### config.mk
export PLATFORM = ihp-sg13g2
export DESIGN_NAME = branch_resolve
export DESIGN_NICKNAME = d
export VERILOG_FILES = /design/src/rtl/branch_resolve.sv
export SDC_FILE = /design/constraint.sdc
export NUM_CORES = 1
export LEC_CHECK = 0
export ABC_AREA = 1
export BUFFER_PORTS_ARGS = -buffer_cell sg13g2_buf_2
export CAP_MARGIN = 20
export CORE_ASPECT_RATIO = 0.5
export CORE_MARGIN = 20
export CORE_UTILIZATION = 40
export CTS_CLUSTER_SIZE = 4
export DETAILED_ROUTE_END_ITERATION = 7
export PLACE_DENSITY = 0.68
export SYNTH_ARGS = -nofsm -noshare
export SYNTH_HDL_FRONTEND = slang
export SYNTH_SLANG_ARGS = --single-unit
### constraint.sdc
create_clock -name clk_i -period 6.6 [get_ports clk_i]
set_clock_uncertainty 0.05 [all_clocks]
set_input_delay 0.99 -clock clk_i [delete_from_list [all_inputs] [get_ports clk_i]]
set_output_delay 0.99 -clock clk_i [all_outputs]
set_load 0.02 [all_outputs]
### src/rtl/branch_resolve.sv
// Two-stage branch/jump resolution unit with prediction check
// and saturating control-flow / mispredict statistics.
module branch_resolve #(
  parameter int N     = 32,
  parameter int CNT_W = 16
) (
  input  logic             clk_i,
  input  logic             rst_ni,
  input  logic             valid_i,
  input  logic             is_branch_i,
  input  logic             is_jal_i,
  input  logic             is_jalr_i,
  input  logic [2:0]       funct3_i,
  input  logic [N-1:0]     data1_i,
  input  logic [N-1:0]     data2_i,
  input  logic [N-1:0]     pc_i,
  input  logic [N-1:0]     imm_i,
  input  logic             pred_taken_i,
  input  logic [N-1:0]     pred_target_i,
  input  logic             stall_i,
  input  logic             flush_i,
  output logic             valid_o,
  output logic             taken_o,
  output logic             mispredict_o,
  output logic             illegal_o,
  output logic [N-1:0]     target_o,
  output logic [N-1:0]     redirect_pc_o,
  output logic [N-1:0]     link_o,
  output logic [CNT_W-1:0] br_count_o,
  output logic [CNT_W-1:0] mispred_count_o
);

  localparam logic [N-1:0] FOUR = N'(4);

  logic         s1_valid;
  logic         s1_br;
  logic         s1_jal;
  logic         s1_jalr;
  logic [2:0]   s1_f3;
  logic [N-1:0] s1_d1;
  logic [N-1:0] s1_d2;
  logic [N-1:0] s1_pc;
  logic [N-1:0] s1_imm;
  logic         s1_pt;
  logic [N-1:0] s1_ptgt;

  always_ff @(posedge clk_i) begin
    if (!rst_ni) begin
      s1_valid <= 1'b0;
      s1_br    <= 1'b0;
      s1_jal   <= 1'b0;
      s1_jalr  <= 1'b0;
      s1_f3    <= '0;
      s1_d1    <= '0;
      s1_d2    <= '0;
      s1_pc    <= '0;
      s1_imm   <= '0;
      s1_pt    <= 1'b0;
      s1_ptgt  <= '0;
    end else if (flush_i) begin
      s1_valid <= 1'b0;
    end else if (!stall_i) begin
      s1_valid <= valid_i;
      s1_br    <= is_branch_i;
      s1_jal   <= is_jal_i;
      s1_jalr  <= is_jalr_i;
      s1_f3    <= funct3_i;
      s1_d1    <= data1_i;
      s1_d2    <= data2_i;
      s1_pc    <= pc_i;
      s1_imm   <= imm_i;
      s1_pt    <= pred_taken_i;
      s1_ptgt  <= pred_target_i;
    end
  end

  logic         cond;
  logic         bad_f3;
  logic         taken;
  logic         illegal;
  logic         mispred;
  logic         ctrl;
  logic [N-1:0] pc_sum;
  logic [N-1:0] jalr_sum;
  logic [N-1:0] target;
  logic [N-1:0] link;
  logic [N-1:0] redirect;

  always_comb begin
    cond   = 1'b0;
    bad_f3 = 1'b0;
    case (s1_f3)
      3'd0:    cond = (s1_d1 == s1_d2);
      3'd1:    cond = (s1_d1 != s1_d2);
      3'd4:    cond = ($signed(s1_d1) < $signed(s1_d2));
      3'd5:    cond = ($signed(s1_d1) >= $signed(s1_d2));
      3'd6:    cond = (s1_d1 < s1_d2);
      3'd7:    cond = (s1_d1 >= s1_d2);
      default: bad_f3 = 1'b1;
    endcase
  end

  assign pc_sum   = s1_pc + s1_imm;
  assign jalr_sum = s1_d1 + s1_imm;
  assign link     = s1_pc + FOUR;
  assign ctrl     = s1_br | s1_jal | s1_jalr;

  always_comb begin
    taken   = 1'b0;
    illegal = 1'b0;
    target  = pc_sum;
    unique case (1'b1)
      s1_br: begin
        illegal = bad_f3;
        taken   = cond & ~bad_f3;
      end
      s1_jal: begin
        taken = 1'b1;
      end
      s1_jalr: begin
        taken  = 1'b1;
        target = {jalr_sum[N-1:1], 1'b0};
      end
      default: begin
        taken = 1'b0;
      end
    endcase
  end

  // A correct direction with a wrong target still needs a redirect
  assign mispred  = (taken != s1_pt)
                  | (taken & s1_pt & (s1_ptgt != target));
  assign redirect = taken ? target : link;

  always_ff @(posedge clk_i) begin
    if (!rst_ni) begin
      valid_o         <= 1'b0;
      taken_o         <= 1'b0;
      mispredict_o    <= 1'b0;
      illegal_o       <= 1'b0;
      target_o        <= '0;
      redirect_pc_o   <= '0;
      link_o          <= '0;
      br_count_o      <= '0;
      mispred_count_o <= '0;
    end else if (flush_i) begin
      valid_o      <= 1'b0;
      taken_o      <= 1'b0;
      mispredict_o <= 1'b0;
      illegal_o    <= 1'b0;
    end else if (!stall_i) begin
      valid_o       <= s1_valid;
      taken_o       <= s1_valid & taken;
      mispredict_o  <= s1_valid & mispred;
      illegal_o     <= s1_valid & illegal;
      target_o      <= target;
      redirect_pc_o <= redirect;
      link_o        <= link;
      if (s1_valid && ctrl) begin
        if (br_count_o != '1)
          br_count_o <= br_count_o + 1'b1;
        if (mispred && mispred_count_o != '1)
          mispred_count_o <= mispred_count_o + 1'b1;
      end
    end
  end

endmodule

== Yosys cells after proc, flatten, opt, wreduce, memory -nomap -nowiden ==
Cells that the tools add are included.

* Input bits: 172
* Flip-flop bits (word level): 300
* Logic and storage cells: 67
* Output and inout bits: 132

* $add $sub $neg: 5
* $lt $le $gt $ge: 4
* Multiplexer cells: 6
* Reduce and logical (&&, ||, !) cells: 9
* Equality and inequality tests: 11
* Bitwise logic cells: 12

{| class="wikitable"
|+ Operators by type and width
! operator !! number
|-
| $add A32 B32 Y32 || 2
|-
| $ge A32 B32 Y1 || 2
|-
| $lt A32 B32 Y1 || 2
|-
| $mux W32 || 2
|-
| $ne A32 B32 Y1 || 2
|-
| $add A16 B1 Y16 const B || 2
|-
| $add A32 B3 Y32 const B || 1
|-
| $eq A32 B32 Y1 || 1
|-
| $ne A16 B16 Y1 const B || 2
|-
| $eq A3 B3 Y1 const B || 4
|-
| $reduce_and A4 Y1 || 2
|-
| $and A1 B1 Y1 || 6
|-
| $pmux W1 S6 || 1
|-
| $reduce_or A6 Y1 || 1
|-
| $reduce_or A2 Y1 || 2
|-
| $eq A3 B1 Y1 const B || 1
|-
| $logic_not A3 Y1 || 1
|-
| $not A1 Y1 || 3
|-
| $or A1 B1 Y1 || 3
|-
| $logic_and A1 B1 Y1 || 2
|-
| $mux W1 || 2
|-
| $pmux W1 S2 || 1
|-
| $reduce_and A2 Y1 || 1
|-
| $ne A1 B1 Y1 || 1
|}

== Longest topological paths before layout ==
Gate-level depths: netlist of the first run.

* Depth after elaboration: 9
* Depth in mapped cells: 46
* Mapped depth without buffers: 43

== Least setup slack after synthesis of the first run ==
Ideal clock, no wire load.

* Kind: flip-flop to flip-flop
* Start point: register s1_imm[1]
* End point: register mispred_count_o[13]
* Data required time: 6.432 ns
* Slack: 3.266 ns
* Arrival time: 3.166 ns
* Stages on the path, launching flop included: 43
* Library setup time: 0.118 ns
* Buffers on the path: 3
* Clock period less this slack: 3.334 ns
* Cells stage by stage: dfrbpq_1 -> buf_16 -> nor2_2 -> o21ai_1 -> nand2_2 -> nand3_1 -> nand3_1 -> nand2b_2 -> nand3_1 -> nand2_2 -> nand3_1 -> nand2_2 -> nand3_1 -> nand2_2 -> nand3_1 -> nand2_2 -> nand3_1 -> nand2_2 -> [7 not listed] -> nand2_2 -> nand3_1 -> nand2_2 -> nand3_1 -> nand3_1 -> nand2_2 -> xnor2_1 -> nor2_1 -> nand2_1 -> a21oi_2 -> nand2_2 -> nor2_2 -> nand2_2 -> buf_8 -> nand3_1 -> buf_4 -> nand2_2 -> nor2b_2

* Word-level cells in the longest chain between the ends: 7
* Elaborated cells between the ends (all ways): 8
* Those cells by class: add/sub (2); eq/ne (1); mux (1); bitwise (2); reduce/logical (2)

{| class="wikitable"
|+ Ends and longest elaborated chain
! item !! line !! text
|-
| start: declaration || 43 || <nowiki>logic [N-1:0] s1_imm;</nowiki>
|-
| start signal: assignment || 71 || <nowiki>s1_imm <= imm_i;</nowiki>
|-
| $add A32 B32 Y32, on equally long branches || 103, 104 ||
|-
| $mux W32 (*) || 112 || <nowiki>unique case (1'b1)</nowiki>
|-
| $ne A32 B32 Y1 (*) || 132 || <nowiki>| (taken & s1_pt & (s1_ptgt != target));</nowiki>
|-
| $and A1 B1 Y1 (*) || 132 ||
|-
| $or A1 B1 Y1 (*) || 132 ||
|-
| $logic_and A1 B1 Y1 (*) || 162 || <nowiki>if (mispred && mispred_count_o != '1)</nowiki>
|-
| $reduce_and A4 Y1 (no line) (*) || - ||
|-
| end signal: assignment || 163 || <nowiki>mispred_count_o <= mispred_count_o + 1'b1;</nowiki>
|-
| end: declaration || 30 || <nowiki>output logic [CNT_W-1:0] mispred_count_o</nowiki>
|}

Mark *: on every way between the ends. The rest lies on a longest branch, timed or not.
A chain may end at the register's enable or synchronous reset.

== Final worst setup path of the first run ==
* Start point: register s1_d1[0]
* End point: register mispred_count_o[12]

* Word-level cells in the longest chain between the ends: 9
* Elaborated cells between the ends (all ways): 18
* Those cells by class: add/sub (1); order compare (4); eq/ne (4); mux (3); bitwise (4); reduce/logical (2)

{| class="wikitable"
|+ Ends and longest elaborated chain
! item !! line !! text
|-
| start: declaration || 40 || <nowiki>logic [N-1:0] s1_d1;</nowiki>
|-
| start signal: assignment || 68 || <nowiki>s1_d1 <= data1_i;</nowiki>
|-
| $ge A32 B32 Y1 (tied with other cells) || 98 || <nowiki>3'd7: cond = (s1_d1 >= s1_d2);</nowiki>
|-
| $pmux W1 S6 || 92 || <nowiki>case (s1_f3)</nowiki>
|-
| $and A1 B1 Y1 || 115 || <nowiki>taken = cond & ~bad_f3;</nowiki>
|-
| $pmux W1 S2 || 112 ||
|-
| $and A1 B1 Y1 (2 in series) || 132 ||
|-
| $or A1 B1 Y1 (*) || 132 ||
|-
| $logic_and A1 B1 Y1 (*) || 162 ||
|-
| $reduce_and A4 Y1 (no line) (*) || - ||
|}

Marks and branches as above.

==> results.tsv, run 1 <==
stage	metric	value	unit
cts	cts_resized	0	
drt	antenna_left	0	
synthesis	ys_seq_elements	300	
global_route	grt_max_degree	17	
place	dp_slack	2468	ps
timing	tightestPinTransition	332.0	ps
worst_setup_path	cp_data_required_time	6750	ps
timing	clock.fmax	237.0	MHz
synthesis	yosys_warnings	1	
synthesis	synthCells	2393	
cts	clock_latency	320	ps
synthesis	syn-cell-area	32480	sq um
drt	route.detailed.drc	0	
place	gp_congestion	0.4874	
final_layout	n_antenna_cell	0	
timing	rsz0062_at_grt	no	
cts	clockBufferDepth	3	
worst_setup_path	crit_slowest_cell	dfrbpq_1	
drt	drt-vias-per-instance	5.564	
cts	cts_buffers	92	
cts	hold_buffers	0	
worst_setup_path	cp_max_fo	8	
power	p_leak	2596	nW
cts	cts_setup_buffers	0	
floorplan	floorplan.initialDensity	41.03	%
drt	first_iter_violations	965	
global_route	overflow	0	
timing	setup_viol	0	
final_layout	nets	3281	
timing	finalCritPeriodShare	63.93	%
timing	worst_slack	2380	ps
final_layout	layout-drive-gt1-share	17.35	%
hold_path	hold_path_class	reg2reg	
run	max-cap-violations	0	
drt	first_pass_iters	5	
final_layout	syn2layout_area_growth	28.02	%
place	port_buffers	303	
floorplan	tapCellCount	0	
timing	setup_tns	0	ps
drt	routed_wl	83.09	mm
synthesis	synth.distinct_cells	33	
timing	period_needed	4220	ps
timing	relSlewSlack	86.76	%
global_route	track_usage	9.879	%
synthesis	yosysSeqAreaShare	45.25	%
floorplan	dieArea	107000	sq um
floorplan	io_pins	304	
worst_setup_path	arrival	4370	ps
worst_setup_path	crit_type	reg2reg	
synthesis	synth_flop_cell	dfrbpq_1	
floorplan	fp.dieH	241.5	um
power	power_density	146.5	nW/um^2
worst_setup_path	cp-start-kind	flip-flop	
timing	drv_fanout	1	
cts	clk_pin_slew	20	ps
final_layout	nFillCells	4619	
final_layout	final_cell_mix	nand2_1 (399), a21oi_1 (365), inv_1 (337)	
cts	clock-sinks	300	
timing	hold_viol	0	
timing	slew_violations	0	
drt	vias	17320	
global_route	grt_pass1_vias	17520	
floorplan	core-area	79160	sq um
cts	cts_tree	built	
global_route	antenna_found_initial	0	
final_layout	final_common_cell	nand2_1	
floorplan	fp.dieW	443.0	um
worst_setup_path	end_kind	flip-flop	
worst_setup_path	cpMostUsedCell	nand2_1	
status	outcome	complete, but fails checks	
drt	wl_per_cell	26.70	um
floorplan	rows	52	
worst_setup_path	max_stage_delay	250	ps
global_route	grt_first_pass_wirelength	122.9	mm
power	peakVddDrop	6.332	mV
cts	htree_levels	4	
status	violations	fanout limit	
place	post-dp-hpwl	68.66	mm
cts	clockRootBuffer	buf_16	
synthesis	avgSynthCellArea	13.57	sq um
## final cells by class
class / count / area, sq um / area share, %
Tie cell: 300 / 2177 / 5.237
Inverter: 352 / 1950 / 4.691
Sequential cell: 300 / 14700 / 35.35
Timing Repair Buffer: 463 / 3910 / 9.404
Clock buffer: 97 / 4400 / 10.58
Multi-Input combinational cell: 1600 / 14440 / 34.74
## through the flow
step                instance area (sq um)  cells  util (%)  hold WS [ps]  total power [mW]
floorplan                           34650   2692         -         225.5             2.994
global placement                    37180   3015     46.97         244.0             3.180
detailed placement                  37180   3015     46.97         242.7             3.188
CTS                                 41580   3112     52.53         249.0             6.092
global route                        41580   3112     52.53         270.5             6.255
finish                              41580   3112     52.53         250.9             6.092
## final timing paths
kind / start / endpoint / slack, ps / cells past startpoint
max: s1_d1[0] / mispred_count_o[12] / 2380 / 40
max reg2reg: s1_d1[0] / mispred_count_o[12] / 2380 / 40
min: s1_ptgt[22] / s1_ptgt[22] / 250 / 2
min reg2reg: s1_ptgt[22] / s1_ptgt[22] / 250 / 2
## per-layer routing
| metal | global-route usage, % | up-vias | routed length, um |
|---|---|---|---|
| Metal5 | 0 | - | 30 |
| Metal4 | 0.1545 | 4 | 2749 |
| Metal3 | 15.97 | 414 | 36290 |
| Metal2 | 24.26 | 7752 | 44030 |
| Metal1 | - | 9145 | - |
## worst max-delay path, delay by kind of cell (launching register included)
| kind | cells | cell delay (ps) |
|---|---|---|
| AND/OR/NAND/NOR | 34 | 2780 |
| AO/OA/AOI/OAI | 3 | 510 |
| buffers and inverters | 2 | 330 |
| flip-flops | 1 | 250 |
| XOR/XNOR | 1 | 160 |
## power breakdown
group	internal (mW)	switching, mW
clock network	2.12	0.784
logic	0.180	0.359
registers	2.59	0.0524
total	4.89	1.20
## cell families after synthesis
kind of cell,synth area share (%)
simple gates,22.35
xor+xnor,2.458
other cells,0.02235
flops,45.25
buf+inv,10.26
compound gates,19.66
## flip-flops by register name, summed over array words and instances, names as in the netlist, 16 cells and up
signal,flops
s1_d2,32
s1_ptgt,32
link_o,32
s1_imm,32
target_o,32
redirect_pc_o,32
mispred_count_o,16
s1_d1,32
br_count_o,16
s1_pc,32
## synthesized netlist by cell type, types with 21 or more instances
cell	number	area share [%]
a21oi_1	365	10
buf_1	121	2.7
dfrbpq_1	300	45
inv_1	337	5.6
nand2_1	399	8.9
nand2_2	80	2.7
nand3_1	104	2.9
nand3b_1	36	1.4
nor2_1	110	2.5
nor2_2	21	0.70
nor3_1	25	0.70
o21ai_1	300	8.4
xnor2_1	48	2.1
Power figures use the tool's default switching activity.
==> run 2, diff against run 1 <==
ABC_AREA = 0   (was 1)
PLACE_DENSITY = 0.67   (was 0.68)
clock period = 4.3 ns   (was 6.6 ns; I/O delays follow)
==> run 2 against run 1 <==
  * The run still ends with fanout limit unresolved
  * Power up 51%
  * Wire length increased by 26%
  * Clock power increased by 54%
==> results.tsv, run 2 <==
stage	metric	value	unit
floorplan	dieArea	124600	sq um
worst_setup_path	cp_max_fo	8	
global_route	overflow	0	
cts	cts_buffers	92	
place	port_buffers	303	
global_route	grt_first_pass_wirelength	154.5	mm
cts	hold_buffers	0	
final_layout	fin_util	49.82	%
worst_setup_path	crit_chain	buf_1 -> a22oi_1 -> o21ai_1 -> nand2_1 -> a221oi_1 -> buf_1 -> nor3_1 -> nor3_1 -> a21oi_1 -> nor4_1 -> and4_1 -> and4_1 -> nand4_1 -> nor4_1 -> and4_1 -> buf_1 -> or2_1 -> mux2_1	
floorplan	io_pins	304	
timing	finalCritPeriodShare	92.01	%
worst_setup_path	max_stage_delay	460	ps
global_route	grt_pass1_vias	20940	
final_layout	layout-drive-gt1-share	11.79	%
synthesis	synth.distinct_cells	36	
power	total_power	9.210	mW
cts	clockRootBuffer	buf_16	
place	place_inst	3406	
cts	clockBufferDepth	3	
status	outcome	complete, but fails checks	
worst_setup_path	rrSetupSlack	340	ps
drt	vias	20990	
synthesis	ys_seq_elements	300	
global_route	grt_max_degree	17	
hold_path	hold_path_class	reg2reg	
timing	period_needed	3956	ps
cts	cts_resized	0	
synthesis	synthTopCellsByArea	dfrbpq_1 (38%), nand2_1 (9.8%), a21oi_1 (8.0%), nor2_1 (5.7%), buf_1 (5.2%)	
run	max-cap-violations	0	
timing	relSlewSlack	76.58	%
place	placed_area	42740	sq um
timing	setup_viol	0	
cts	clk_pin_slew	20	ps
drt	routed_wl	104.5	mm
timing	setup_tns	0	ps
floorplan	rows	57	
synthesis	yosysSeqAreaShare	38.01	%
drt	antenna_left	0	
place	post-dp-hpwl	87.01	mm
final_layout	stdcell_count	3503	
cts	clock-sinks	300	
cts	htree_levels	4	
synthesis	synth_top_area_share	38.01	%
worst_setup_path	critPathBufInv	3	
cts	cts_tree	built	
synthesis	yosysTopAreaCell	dfrbpq_1	
floorplan	tapCellCount	0	
global_route	antenna_found_initial	1	
status	violations	fanout limit	
final_layout	finalInstanceArea	47140	sq um
place	gp_congestion	0.5196	
drt	first_iter_violations	1196	
timing	tightestPinTransition	587.3	ps
final_layout	syn2layout_area_growth	21.92	%
timing	hold_viol	0	
drt	first_pass_iters	5	
worst_setup_path	cp_data_required_time	4450	ps
worst_setup_path	cp-start-kind	flip-flop	
timing	rsz0062_at_grt	no	
drt	route.detailed.drc	0	
power	peakVddDrop	10.86	mV
floorplan	fp.dieW	479.7	um
floorplan	core-area	94630	sq um
synthesis	synth_flop_cell	dfrbpq_1	
final_layout	final_cell_mix	nand2_1 (520), a21oi_1 (343), buf_2 (306)	
timing	clock.fmax	252.8	MHz
global_route	track_usage	10.58	%
synthesis	syn-cell-area	38660	sq um
floorplan	fp.dieH	259.8	um
floorplan	floorplan.initialDensity	40.86	%
worst_setup_path	crit_type	reg2reg	
cts	clock_latency	330	ps
worst_setup_path	arrival	4110	ps
drt	wl_per_cell	29.83	um
worst_setup_path	crit_slowest_cell	a221oi_1	
power	p_leak	3209	nW
cts	cts_setup_buffers	0	
synthesis	synthCells	2887	
synthesis	netlist_top_cells_count	nand2_1 (520), a21oi_1 (343), nor2_1 (301), dfrbpq_1 (300), buf_1 (277)	
synthesis	avgSynthCellArea	13.39	sq um
final_layout	final_common_cell	nand2_1	
power	power_density	195.4	nW/um^2
timing	slew_violations	0	
worst_setup_path	crit_family	simple AND/OR/NAND/NOR gates	
timing	drv_fanout	1	
synthesis	yosys_warnings	1	
worst_setup_path	end_kind	flip-flop	
synthesis	synth.most_common_cell	nand2_1	
final_layout	nets	3672	
drt	drt-vias-per-instance	5.992	
final_layout	n_antenna_cell	0	
## run 2: changes by cell type in the layout (fill, tap and decap cells not counted), sizes merged, moves of 73 or more
| cell | delta |
|---|---|
| nor2 | +172 |
| xor2 | +73 |
| buf | +79 |
| xnor2 | +84 |
| inv | -279 |
| and2 | +82 |
| o21ai | -167 |
## run 2: cell type report
type | count | area (sq um)
sequential | 300 | 14700
clock buffer | 97 | 4400
tie | 300 | 2177
inverter | 73 | 397.4
multi-input combinational | 2191 | 20980
timing repair buffer | 542 | 4489
fill | 5634 | 47490
## run 2: layer usage
metal / vias up / GRT usage (%) / routed length (um)
Metal1: 10730 / - / -
Metal2: 9679 / 24.95 / 53080
Metal3: 566 / 17.80 / 47770
Metal4: 18 / 0.07657 / 3264
Metal5: - / 0.1272 / 386
## run 2: path summary, 6_finish.rpt
kind	start	end	cells after the start
worst max register to register	s1_imm[1]	mispred_count_o[0]	18
worst min register to register	redirect_pc_o[13]	redirect_pc_o[13]	2
worst max-delay path	s1_imm[1]	mispred_count_o[0]	18
worst min-delay path	redirect_pc_o[13]	redirect_pc_o[13]	2
## run 2: metrics by stage
step | setup WS (ps) | hold WS [ps]
after CTS | 446.4 | 243.5
after global routing | 48.77 | 259.1
after global placement | 531.9 | 233.6
after detailed placement | 469.2 | 236.9
final | 343.7 | 239.6
after floorplan | 1299 | 227.6
## run 2: cell families (layout without fill, tap and decap cells)
group           after synthesis  count (layout)  synth area share, %
xor+xnor                    212             212                7.959
flops                       300             300                38.01
mux                          63              63                2.961
other cells                   1             300              0.01877
compound gates              569             569                14.26
buf+inv                     395             712                7.706
simple gates               1347            1347                29.09
## run 2: power by group
part / internal (mW) / switching [mW]
Combinational: 0.286 / 0.463
Sequential: 3.90 / 0.0829
Clock: 3.26 / 1.21
Total: 7.45 / 1.76
## run 2: worst min-delay path, stage by stage, from the launching register on
cell      delay (ps)
dfrbpq_1         170
nand2_1           30
a21oi_1           50
